--- config.mk ---
export PLATFORM = asap7
export DESIGN_NAME = demux4_stream_sched
export DESIGN_NICKNAME = d
export VERILOG_FILES = /design/src/rtl/demux4_stream_sched.sv
export SDC_FILE = /design/constraint.sdc
export NUM_CORES = 1
export LEC_CHECK = 0
export BUFFER_PORTS_ARGS = -buffer_cell BUFx2_ASAP7_75t_R
export CAP_MARGIN = 10
export CORE_MARGIN = 1
export CORE_UTILIZATION = 49
export CORNER = BC
export CTS_BUF_LIST = BUFx4_ASAP7_75t_R
export DETAILED_ROUTE_END_ITERATION = 16
export GPL_TIMING_DRIVEN = 0
export PLACE_DENSITY = 0.79
export SYNTH_ARGS = -nofsm -noshare
export SYNTH_HDL_FRONTEND = slang
export SYNTH_SLANG_ARGS = --single-unit
--- constraint.sdc ---
# times in ps, capacitances in fF
create_clock -name clk -period 195 [get_ports clk]
set_clock_uncertainty 5 [all_clocks]
set_input_delay 29.25 -clock clk [delete_from_list [all_inputs] [get_ports clk]]
set_output_delay 29.25 -clock clk [all_outputs]
set_load 5 [all_outputs]
--- src/rtl/demux4_stream_sched.sv ---
// Steers a single valid/ready word stream onto four one-entry channel registers,
// either by address (S) or by a strict round-robin pointer.
module demux4_stream_sched #(
  parameter int unsigned W  = 4,
  parameter int unsigned CW = 8
) (
  input  logic          clk,
  input  logic          rst_n,
  input  logic [W-1:0]  I,
  input  logic          I_valid,
  output logic          I_ready,
  input  logic [1:0]    S,
  input  logic          MODE,
  output logic [W-1:0]  A,
  output logic [W-1:0]  B,
  output logic [W-1:0]  C,
  output logic [W-1:0]  D,
  output logic [3:0]    V,
  input  logic [3:0]    R,
  output logic [1:0]    PTR,
  output logic [CW-1:0] CNT
);

  logic [W-1:0]  ch_data [4];
  logic [3:0]    ch_valid;
  logic [1:0]    ptr;
  logic [CW-1:0] cnt;
  logic [1:0]    tgt;
  logic          accept;
  logic [3:0]    load;

  always_comb begin
    tgt     = MODE ? ptr : S;
    I_ready = ~ch_valid[tgt] | R[tgt];
    accept  = I_valid & I_ready;
    load    = accept ? (4'b0001 << tgt) : '0;
  end

  // A refill takes priority over the drain of the same channel, so a full
  // channel with its consumer ready sustains one word per cycle.
  always_ff @(posedge clk) begin
    if (!rst_n) begin
      for (int unsigned k = 0; k < 4; k++) ch_data[k] <= '0;
      ch_valid <= '0;
      ptr      <= '0;
      cnt      <= '0;
    end else begin
      for (int unsigned k = 0; k < 4; k++) begin
        if (load[k]) begin
          ch_data[k]  <= I;
          ch_valid[k] <= 1'b1;
        end else if (ch_valid[k] && R[k]) begin
          ch_data[k]  <= '0;
          ch_valid[k] <= 1'b0;
        end
      end
      if (accept) begin
        cnt <= cnt + 1'b1;
        if (MODE) ptr <= ptr + 2'd1;
      end
    end
  end

  assign A   = ch_data[0];
  assign B   = ch_data[1];
  assign C   = ch_data[2];
  assign D   = ch_data[3];
  assign V   = ch_valid;
  assign PTR = ptr;
  assign CNT = cnt;

endmodule
## Word-level counts from Yosys, hierarchy flattened

Memories as Yosys holds them, arrays and structs flattened.
Cells that the tools add are included.

- RAM bits: 16
- Memories kept: 1
- Bits in registers: 14
- Logic and storage cells: 82

Memories:

| memory | depth | bits a word | read ports | clocked after memory_dff | wr ports | RTL line | text |
|---|---|---|---|---|---|---|---|
| ch_data | 4 | 4 | 4 | 0 | 4 | 24 | `logic [W-1:0] ch_data [4];` |

- Shifts and indexed selects: 1
- Reduce and logical (&&, ||, !) cells: 9
- $add $sub $neg: 2
- Order comparisons: 1
- Bitwise logic cells: 11
- Muxes and demuxes: 51

Operator list:

| operator | number |
|---|---|
| $mux W1 | 39 |
| $mux W4 | 9 |
| $or A1 B1 Y1 | 9 |
| $add A8 B1 Y8 const B | 1 |
| $reduce_bool A2 Y1 | 4 |
| $bmux W1 S2 | 2 |
| $logic_and A1 B1 Y1 | 4 |
| $shl A1 B2 Y4 const A | 1 |
| $lt A2 B3 Y1 const B | 1 |
| $add A2 B1 Y2 const B | 1 |
| $mux W2 | 1 |
| $reduce_and A2 Y1 | 1 |
| $and A1 B1 Y1 | 1 |
| $not A1 Y1 | 1 |

## Longest topological paths before layout

Gate-level depths: netlist (run 1).

- Depth in word-level cells: 12
- Gate-level depth with buffers: 8

## Least setup slack after synthesis (run 1)

Ideal clock, no wire load.

- Kind: flip-flop to flip-flop
- Start point: register ptr[0], in the netlist PTR[0]
- End point: register cnt[2], in the netlist CNT[2]
- Path slack: -11.0 ps
- Clock period less this slack: 206.0 ps
- Arrival: 186.1 ps
- Stages on the path, launching flop included: 8
- Setup time: 14.9 ps
- Cell sequence: DFFHQNx1 > INVx4 > AND2x2 > OA21x2 > OAI21x1 > AND5x1 > XNOR2x1 > AND2x4

- Cells in the longest elaborated chain, start to end: 6
- Elaborated cells between the ends (all ways): 8
- Classes of those cells: mux: 5; bitwise: 3

Ends and longest elaborated chain:

| what | RTL line | text |
|---|---|---|
| start, declared | 26 | `logic [1:0] ptr;` |
| start signal, assigned | 59 | `if (MODE) ptr <= ptr + 2'd1;` |
| $mux W2 * | 33 | `tgt = MODE ? ptr : S;` |
| $bmux W1 S2 | 34 | `I_ready = ~ch_valid[tgt] \| R[tgt];` |
| $mux W1 (not written as such) | 34 |  |
| $not A1 Y1 | 34 |  |
| $or A1 B1 Y1 * | 34 |  |
| $and A1 B1 Y1 * | 35 | `accept = I_valid & I_ready;` |
| end signal, assigned | 58 | `cnt <= cnt + 1'b1;` |
| end, declared | 27 | `logic [CW-1:0] cnt;` |

Mark *: on every way between the ends. The rest lies on a longest branch, timed or not. The select of a mux whose other input is x is not followed.
A chain may end at the register's enable or synchronous reset.

## Worst setup path in the final report (run 1)

- Start point: register ptr[0], in the netlist PTR[0]
- End point: output port I_ready

- Cells in the longest elaborated chain, start to end: 5
- Elaborated cells between the ends (all ways): 7
- Classes of those cells: mux: 5; bitwise: 2

Ends and longest elaborated chain:

| what | RTL line | text |
|---|---|---|
| $mux W2 * | 33 |  |
| $bmux W1 S2 | 34 |  |
| $mux W1 (not written as such) | 34 |  |
| $not A1 Y1 | 34 |  |
| $or A1 B1 Y1 * | 34 |  |
| end, declared | 11 | `output logic I_ready,` |

Marked as above.

==> results.txt, run 1 <==
----------------------------------------------------
[Outcome]
  Result of the run ... finished with violations
  Failing checks ... negative setup slack

[Clocking]
  Number of buffers inserted during clock tree synthesis ... 5
  Clock sink total ... 30
  Max clock buf depth ... 2
  Number of H-tree levels ... 2
  Root Buffer ... BUFx4_ASAP7_75t_R
  Insertion delay of the later-clocked pin in the worst-skew pair ... just under 40 ps
  TritonCTS clock tree ... done
  Clock-pin transition on the worst setup and hold timing paths ... 14 ps
  Hold-fix buffer count after cts ... 0

[Power and ir drop]
  Max VDD drop ... 3330 µV
  Leakage power ... 19.6 nW
  Total power draw ... 0.495 mW
  Total power divided by cell area ... 17800 nW/µm²

[Final layout]
  Number of nets in the final layout ... 247
  Utilization of the core after routing ... 0.653
  Most common cell after layout, fill and taps aside ... BUFx2_ASAP7_75t_R
  ANT cells ... 0
  Number of standard cells in the layout, taps in and fillers out ... between 200 and 300
  Area delta synth->final ... 30.0%
  Post-layout instance area ... roughly 28 µm²
  Layout cell share with drive strength beyond 1 ... 0.461
  Commonest cells after routing, fill and taps aside ... BUFx2_ASAP7_75t_R, DFFHQNx1_ASAP7_75t_R, INVx1_ASAP7_75t_R, AND3x1_ASAP7_75t_R, AO21x1_ASAP7_75t_R

[Critical path]
  Required time worst endpoint ... 161 ps
  Worst Path Arrival ... 184 ps
  Capturing element type of the critical path ... output port
  Crit Path Category ... flip-flop to output port
  Worst-path maximum fanout ... 4
  Startpoint type of the worst setup path ... flip-flop

[Floorplan]
  # IOs ... between 40 and 50
  Die area ... about 74 µm²
  Core footprint ... ~43 µm²
  Chip width ... ~8.6 µm
  Die Y ... approximately 8.6 µm
  Total number of placement rows ... 24
  Starting density of the core ... 0.502

[STA]
  Time the final worst path needs with I/O delays and setup ... 219 ps
  Maximum clock frequency ... 4570 MHz
  Final Slew Violations ... 0
  Slew @ Worst Pin ... 51.3 ps
  Share of the clock period used by the worst path ... 1.12
  Worst slew margin ... 0.840
  Setup slack of the critical path after layout ... -23.6 ps
  Worst hold margin ... around 6.3 ps
  Number of failing hold endpoints at the final stage ... 0
  Setup TNS Final ... -110 ps
  RSZ-0062 raised after global routing ... yes
  Final count of negative-setup-slack endpoints ... 12

[Detailed routing]
  Number of vias per cell ... approximately 6
  Number of remaining DRC errors ... 0
  Total number of vias ... 1705
  Wirelength per Cell ... ~1.6 µm
  Aggregate routed wire length ... 441 µm
  Number of antenna-violating nets in the routed design ... 0
  M2 Routed Length ... roughly 170 µm
  Wire length on M3 ... 209 µm
  Number of DRC violations after detailed-routing iteration 0 ... 28
  M4 WL ... 43 µm
  First-pass iteration count of the detailed router ... 2

[GRT]
  Gr usage total ... 0.0750
  First-pass GRT wire length ... 709 µm
  Vias in the first global route ... roughly 1600
  Maximum number of pins on one net before global-route repair ... 11
  Global-route congestion overflow total ... 0

[Placed design]
  Final RePlAce weighted congestion ... 0.501
  Port Buffer Count ... 43
  Placement Cell Area ... 26.2 µm²
  Worst setup timing slack at the placement stage ... -17.3 ps
  Cell Count Post-Placement ... 266
  HPWL reported at the end of detailed placement ... 319 µm

[Synthesis]
  Nets in the synthesized netlist ... 189
  Proportion of synthesized chip area in sequential cells ... 0.408
  Xor and xnor fraction of the mapped netlist area ... 0.0537
  Post-synthesis share of cell area spent on full adders, half adders and majority gates ... 0
  Simple-gate portion of the synthesized area ... 0.287
  Syn Area/Cell ... 0.123 µm²
  Main combinational cell family by area after synthesis ... simple AND/OR/NAND/NOR gates
  Number of warnings reported in the yosys synthesis log ... 1
  Count of state elements after synthesis ... 30
  Post-Synthesis Cells ... 175
  Library cells used by synthesis ... 25
  Total standard cell area after synthesis ... 21.4 µm²
  Share of the synthesized area in compound gates (AO/OA/AOI/OAI) ... 0.160

[Hold path]
  Hold Crit Class ... primary input to flip-flop

[Flow run]
  Max-cap check violation count ... 0

----------------------------------------------------
==> what timing repair did <==
action / in CTS / in global routing
endpoints found under the setup margin: 9 / 21
pin swaps: 11 / 7
resized for setup: 10 / 0
setup buffers: 6 / 0
cloned: 2 / 0
==> kinds of logic after synthesis <==
logic type | Yosys count
flops | 30
compound gates | 35
simple gates | 64
xor+xnor | 7
buf+inv | 39
==> critical path: stages (launching register included) <==
cell,delay [ps]
DFFHQNx1_ASAP7_75t_R,47
INVx4_ASAP7_75t_R,9
NAND2x2_ASAP7_75t_R,12
AND3x1_ASAP7_75t_R,21
OAI21x1_ASAP7_75t_R,13
NAND2x1_ASAP7_75t_R,19
INVx3_ASAP7_75t_R,7
BUFx6f_ASAP7_75t_R,14
==> synthesized netlist by cell type (all sizes together) <==
library cell,instances,area share
AND2,16,0.068
AND3,22,0.096
AND4,9,0.046
AND5,1,0.0054
AO21,17,0.069
AOI21,6,0.033
BUF,3,0.010
DFFHQN,30,0.41
INV,36,0.081
NAND2,5,0.020
NOR2,5,0.020
NOR3,1,0.0075
OA21,10,0.048
OAI21,2,0.011
OR3,1,0.0041
OR4,4,0.019
XNOR2,7,0.054
==> per-layer routing <==
metal	global-route usage	part of all wire	vias to the layer above
M7	0	0	-
M6	0	0	0
M5	0.0328	0.052	0
M4	0.0373	0.098	31
M3	0.146	0.47	104
M2	0.151	0.37	886
M1	-	-	684
==> flip-flops by register name, indices dropped and copies added (netlist names) <==
| name | flops |
|---|---|
| CNT | 8 |
| PTR | 2 |
| V | 4 |
| ch_data | 16 |
==> final timing paths <==
check            end  startpoint  slack, ps  cells past startpoint
max          I_ready      PTR[0]        -24                      7
min           PTR[0]       rst_n          6                      2
max reg2reg   PTR[1]      PTR[0]        -14                      9
min reg2reg   CNT[6]      CNT[6]         44                      2
==> report_power, final <==
group	leakage [nW]	total (mW)	switching, mW	internal, mW
Clock	0.413	0.137	0.0743	0.0630
Sequential	4.92	0.252	0.00576	0.246
Combinational	14.3	0.106	0.0593	0.0463
==> final cells by class <==
cell class | count | area (µm²)
fill | 238 | 14.8
multi-input combinational | 106 | 11.2
sequential | 30 | 8.75
timing repair buffer | 51 | 4.07
inverter | 36 | 1.74
tap | 48 | 1.40
clock buffer | 5 | 0.510
buffer | 3 | 0.219
clock inverter | 1 | 0.0583
No activity file was read; power rests on OpenSTA's default activity.
==> inputs of run 2 (changes only) <==
Settings changed: BUFFER_PORTS_ARGS -buffer_cell BUFx2_ASAP7_75t_R to -buffer_cell BUFx4_ASAP7_75t_R, SKIP_LAST_GASP set to 1.
==> results.txt, run 2 (same netlist as run 1, synthesis figures left out) <==
----------------------------------------------------
[Outcome]
  Result of the run ... finished with violations
  Failing checks ... negative setup slack

[Critical path]
  Capturing element type of the critical path ... output port
  Required time worst endpoint ... 161 ps (about the same)
  Startpoint type of the worst setup path ... flip-flop
  Crit path cell chain ... INVx4, AND2x4, OA21x2, OAI21x1, NAND2x1, INVx3, BUFx6f
  Worst Path Buf+Inv ... 3 (unchanged)
  Family with the most delay on the worst path ... flip-flops
  R2R Setup Slk ... -14 ps (about the same)
  Crit Path Category ... flip-flop to output port
  Worst-path maximum fanout ... 3 (-1)
  Critical Path Slowest Stage Cell ... DFFHQNx1_ASAP7_75t_R
  FF-to-FF path depth ... 9 (unchanged)
  Worst Path Arrival ... 180 ps (-4 ps)
  Total number of cells along the worst setup path ... 7 (unchanged)
  Maximum cell stage delay along the critical path ... 47 ps (about the same)

[Final layout]
  Layout cell share with drive strength beyond 1 ... 0.477 (+0.0158)
  Post-layout instance area ... 29.7 µm² (+6.5%)
  Number of standard cells in the layout, taps in and fillers out ... 287 (+2.5%)
  Most common cell after layout, fill and taps aside ... BUFx4_ASAP7_75t_R
  Register with the most flip-flops ... ch_data
  Number of nets in the final layout ... 253 (+2.4%)
  Commonest cells after routing, fill and taps aside ... BUFx4_ASAP7_75t_R, DFFHQNx1_ASAP7_75t_R, INVx1_ASAP7_75t_R, AND3x1_ASAP7_75t_R, AO21x1_ASAP7_75t_R
  ANT cells ... 0 (unchanged)
  Flip-flop count of the largest register after layout ... 16 (unchanged)
  Area delta synth->final ... 38.5%

[Detailed routing]
  First-pass iteration count of the detailed router ... 2 (unchanged)
  Total number of vias ... 1701 (-0.23%)
  Number of remaining DRC errors ... 0 (unchanged)
  Wirelength per Cell ... 1.61 µm (+2.2%)
  Aggregate routed wire length ... 462 µm (+4.8%)
  Number of DRC violations after detailed-routing iteration 0 ... 20 (-29%)
  Number of antenna-violating nets in the routed design ... 0 (unchanged)
  Number of vias per cell ... 5.93 (-2.7%)

[Placed design]
  Final RePlAce weighted congestion ... 0.499 (-0.46%)
  Port Buffer Count ... 43 (unchanged)
  Placement Cell Area ... 27.4 µm² (+4.8%)
  Worst setup timing slack at the placement stage ... -16.1 ps (+1.17 ps)
  HPWL reported at the end of detailed placement ... 326 µm (+2.3%)
  Cell Count Post-Placement ... 266 (unchanged)

[Floorplan]
  Starting density of the core ... 0.502 (unchanged)
  Die Y ... 8.62 µm (unchanged)
  Chip width ... 8.62 µm (unchanged)
  Total number of placement rows ... 24 (unchanged)
  # IOs ... 45 (unchanged)
  Core footprint ... 42.7 µm² (unchanged)
  Die area ... 74.2 µm² (unchanged)

[Clocking]
  Number of H-tree levels ... 2 (unchanged)
  Max clock buf depth ... 2 (unchanged)
  TritonCTS clock tree ... done
  Insertion delay of the later-clocked pin in the worst-skew pair ... 40 ps (about the same)
  Clock sink total ... 30 (unchanged)
  Number of buffers inserted during clock tree synthesis ... 5 (unchanged)
  Root Buffer ... BUFx4_ASAP7_75t_R
  Clock-pin transition on the worst setup and hold timing paths ... 14 ps (about the same)

[GRT]
  Vias in the first global route ... 1628 (+2.3%)
  Maximum number of pins on one net before global-route repair ... 11 (unchanged)
  Global-route congestion overflow total ... 0 (unchanged)
  First-pass GRT wire length ... 721 µm (+1.7%)
  Gr usage total ... 0.0756 (+0.000638)

[Hold path]
  Cells on Worst Hold Path ... 2 (unchanged)
  Hold Crit Class ... primary input to flip-flop

[STA]
  RSZ-0062 raised after global routing ... yes
  Maximum clock frequency ... 4670 MHz (+2.0%)
  Number of failing hold endpoints at the final stage ... 0 (unchanged)
  Worst slew margin ... 0.839 (about the same)
  Share of the clock period used by the worst path ... 1.10 (-0.0219)
  Slew @ Worst Pin ... 51.5 ps (+0.211 ps)
  Setup slack of the critical path after layout ... -19.4 ps (+4.28 ps)
  Final Slew Violations ... 0 (unchanged)
  Time the final worst path needs with I/O delays and setup ... 214 ps (-4.28 ps)
  Final count of negative-setup-slack endpoints ... 16 (+4)

[Flow run]
  Max-cap check violation count ... 0 (unchanged)

[Power and ir drop]
  Total power divided by cell area ... 17400 nW/µm² (-2.1%)
  Max VDD drop ... 4710 µV (+41%)
  Total power draw ... 0.516 mW (+4.3%)
  Leakage power ... 21.7 nW (+11%)

----------------------------------------------------
-- run 2: cell types whose count changed in the layout (fill, tap and decap cells not counted), sizes merged --
| cell | change |
|---|---|
| BUF | +6 |
| INV | +1 |
-- run 2: layer usage --
layer / track usage / routed length [µm]
M7: 0 / 0
M6: 0 / 0
M5: 0.0322 / 23
M4: 0.0368 / 46
M3: 0.151 / 222
M2: 0.148 / 169
-- run 2: final cells by class --
cell class	instances	area (µm²)
Tap cell	48	1.40
Multi-Input combinational cell	106	11.2
Clock inverter	2	0.117
Clock buffer	5	0.510
Fill cell	245	13.0
Sequential cell	30	8.75
Buffer	3	0.219
Inverter	36	1.74
Timing Repair Buffer	57	5.83
-- run 2: power by group --
group	total, mW	switching [mW]	internal [mW]	leakage (nW)
registers	0.252	0.00591	0.246	4.92
logic	0.120	0.0601	0.0596	16.4
clock network	0.145	0.0799	0.0646	0.446
total	0.516	0.146	0.370	21.7
-- run 2: final timing paths --
path | to | startpoint
max | I_ready | PTR[0]
min | CNT[0] | rst_n
max reg2reg | CNT[2] | PTR[0]
min reg2reg | CNT[4] | CNT[4]
-- run 2: worst reg2reg max path, stage delays in order, from the launching register on --
cell and delay, ps:
DFFHQNx1_ASAP7_75t_R 47, INVx4_ASAP7_75t_R 9, AND2x4_ASAP7_75t_R 15, OA21x2_ASAP7_75t_R 19
OAI21x1_ASAP7_75t_R 14, BUFx3_ASAP7_75t_R 18, BUFx6f_ASAP7_75t_R 14, AND5x2_ASAP7_75t_R 31
XNOR2x1_ASAP7_75t_R 17, AND2x4_ASAP7_75t_R 15
-- run 2: per-stage QoR --
stage | hold slack, ps | util | setup TNS (ps)
after global routing | 5.74 | 0.696 | -186
after global placement | 43.5 | 0.642 | -123
after CTS | 5.79 | 0.677 | -33.2
final | 6.58 | 0.696 | -122
after detailed placement | 43.5 | 0.642 | -126
after floorplan | 36.3 | - | -40.3
-- run 2: timing repair --
action	4_1_cts	5_1_grt
endpoints found under the setup margin	8	10
setup buffers	8	5
pin swaps	5	5
hold buffers	0	0
cloned	0	1
resized for setup	4	5
==> inputs of run 3 (changes only) <==
Settings changed: CORE_UTILIZATION 49 to 55, PLACE_DENSITY 0.79 to 0.83, SETUP_SLACK_MARGIN set to 20.0.
Clock period 195 ps to 215 ps, I/O delays scaled along.
==> results.txt, run 3 (same netlist as run 1, synthesis figures left out) <==
----------------------------------------------------
[STA]
  Number of failing hold endpoints at the final stage ... 0 (unchanged)
  Final Slew Violations ... 0 (unchanged)
  Maximum clock frequency ... 4470 MHz
  Share of the clock period used by the worst path ... 1.04
  Slew @ Worst Pin ... 53.8 ps (+2.29 ps)
  Final count of negative-setup-slack endpoints ... 1 (-15)
  Setup slack of the critical path after layout ... -8.58 ps (+10.8 ps)
  Worst hold margin ... 8.58 ps (+2.00 ps)
  Time the final worst path needs with I/O delays and setup ... 224 ps
  RSZ-0062 raised after global routing ... yes
  Worst slew margin ... 0.832 (-0.00717)

[Power and ir drop]
  Leakage power ... 21.0 nW (-3.2%)
  Total power divided by cell area ... 16000 nW/µm² (-7.8%)
  Max VDD drop ... 5430 µV (+15%)
  Total power draw ... 0.465 mW (-10%)

[Placed design]
  HPWL reported at the end of detailed placement ... 338 µm (+3.7%)
  Port Buffer Count ... 43 (unchanged)
  Cell Count Post-Placement ... 262 (-1.5%)
  Placement Cell Area ... 27.3 µm² (-0.43%)
  Final RePlAce weighted congestion ... 0.496 (-0.62%)

[Critical path]
  Critical Path Slowest Stage Cell ... DFFHQNx1_ASAP7_75t_R
  Crit path cell chain ... INVx4, NAND2x2, AND3x1, OAI21x1, NAND2x1, INVx3, BUFx6f
  Crit Path Category ... flip-flop to output port
  Worst Path Arrival ... 186 ps (+6 ps)
  Worst-path maximum fanout ... 4 (+1)
  Startpoint type of the worst setup path ... flip-flop
  Required time worst endpoint ... 178 ps (+17 ps)
  Capturing element type of the critical path ... output port
  Maximum cell stage delay along the critical path ... 47 ps (about the same)

[Final layout]
  Area delta synth->final ... 35.1%
  ANT cells ... 0 (unchanged)
  Number of standard cells in the layout, taps in and fillers out ... 276 (-3.8%)
  Post-layout instance area ... 29.0 µm² (-2.5%)
  Filler cell count ... 187 (-24%)
  Number of nets in the final layout ... 246 (-2.8%)
  Utilization of the core after routing ... 0.786 (+0.0897)
  Total area of multi-input combinational cells ... 11.2 µm² (unchanged)
  Register with the most flip-flops ... ch_data
  Commonest cells after routing, fill and taps aside ... BUFx4_ASAP7_75t_R, DFFHQNx1_ASAP7_75t_R, INVx1_ASAP7_75t_R, AND3x1_ASAP7_75t_R, AO21x1_ASAP7_75t_R
  Flip-flop count of the largest register after layout ... 16 (unchanged)
  Layout cell share with drive strength beyond 1 ... 0.461 (-0.0158)
  Register area ... 8.75 µm² (unchanged)
  Most common cell after layout, fill and taps aside ... BUFx4_ASAP7_75t_R

[GRT]
  Vias in the first global route ... 1627 (-0.061%)
  Global-route congestion overflow total ... 0 (unchanged)
  Gr usage total ... 0.0894 (+0.0138)
  Maximum number of pins on one net before global-route repair ... 11 (unchanged)
  First-pass GRT wire length ... 750 µm (+4.0%)

[Detailed routing]
  Total number of vias ... 1758 (+3.4%)
  Aggregate routed wire length ... 467 µm (+1.1%)
  Number of remaining DRC errors ... 0 (unchanged)
  Number of vias per cell ... 6.37 (+7.5%)
  Wirelength per Cell ... 1.69 µm (+5.1%)
  Number of DRC violations after detailed-routing iteration 0 ... 25 (+25%)
  Number of antenna-violating nets in the routed design ... 0 (unchanged)
  First-pass iteration count of the detailed router ... 2 (unchanged)

[Clocking]
  Number of buffers inserted during clock tree synthesis ... 5 (unchanged)
  Clock sink total ... 30 (unchanged)
  TritonCTS clock tree ... done
  Root Buffer ... BUFx4_ASAP7_75t_R
  Clock-pin transition on the worst setup and hold timing paths ... 14 ps (about the same)
  Max clock buf depth ... 2 (unchanged)
  Number of H-tree levels ... 2 (unchanged)
  Insertion delay of the later-clocked pin in the worst-skew pair ... 40 ps (about the same)

[Floorplan]
  Die Y ... 8.24 µm (-4.3%)
  # IOs ... 45 (unchanged)
  Chip width ... 8.24 µm (-4.3%)
  Total number of placement rows ... 22 (-8.3%)
  Die area ... 68.0 µm² (-8.4%)
  Core footprint ... 36.9 µm² (-14%)
  Starting density of the core ... 0.581 (+0.0790)

[Outcome]
  Failing checks ... negative setup slack
  Result of the run ... finished with violations

[Flow run]
  Max-cap check violation count ... 0 (unchanged)

[Hold path]
  Hold Crit Class ... primary input to flip-flop

----------------------------------------------------
[run 3: cell count changes in the layout (fill, tap and decap cells not counted)]
cell / change
BUFx3_ASAP7_75t_R: -7
[run 3: final cells by class]
class / count / area share
Buffer: 3 / 0.00755
Clock buffer: 5 / 0.0176
Clock inverter: 2 / 0.00402
Inverter: 36 / 0.0599
Multi-Input combinational cell: 106 / 0.385
Sequential cell: 30 / 0.302
Tap cell: 44 / 0.0443
Timing Repair Buffer: 50 / 0.180
[run 3: final timing paths]
path	start	endpoint	slack, ps	cells past startpoint
max	PTR[0]	I_ready	-9	7
min	rst_n	PTR[0]	9	2
max reg2reg	PTR[0]	PTR[1]	4	9
min reg2reg	CNT[6]	CNT[6]	44	2
[run 3: metrics by stage]
step | TNS (ps) | setup WS [ps]
2_1_floorplan | 0 | 11.9
3_3_place_gp | 0 | 0.627
3_5_place_dp | -0.278 | -0.278
4_1_cts | -6.60 | -6.60
5_1_grt | -13.3 | -13.3
6_report | -8.58 | -8.58
[run 3: repair_timing]
item,4_1_cts,5_1_grt
setup buffers,5,1
pin swaps,9,10
setup endpoints to repair,8,20
gates resized for setup,7,3
hold endpoints to repair,0,0
gates cloned,1,0
hold buffers,0,0
[run 3: worst max-delay path, delay by kind of cell (launching register included)]
family                 cells  cell delay [ps]
AND/OR/NAND/NOR            3               54
flip-flops                 1               47
buffers and inverters      3               31
AO/OA/AOI/OAI              1               12
[run 3: per-layer routing]
| metal | vias up | global-route usage | routed length [µm] |
|---|---|---|---|
| M7 | - | 0 | 0 |
| M5 | 0 | 0.0380 | 25 |
| M4 | 29 | 0.0412 | 51 |
| M6 | 0 | 0 | 0 |
| M1 | 683 | - | - |
| M3 | 130 | 0.181 | 231 |
| M2 | 916 | 0.177 | 159 |
[run 3: power breakdown]
part / switching [mW] / internal (mW) / leakage, nW / total [mW]
Sequential: 0.00526 / 0.223 / 4.92 / 0.229
Clock: 0.0727 / 0.0586 / 0.446 / 0.131
Combinational: 0.0541 / 0.0506 / 15.7 / 0.105
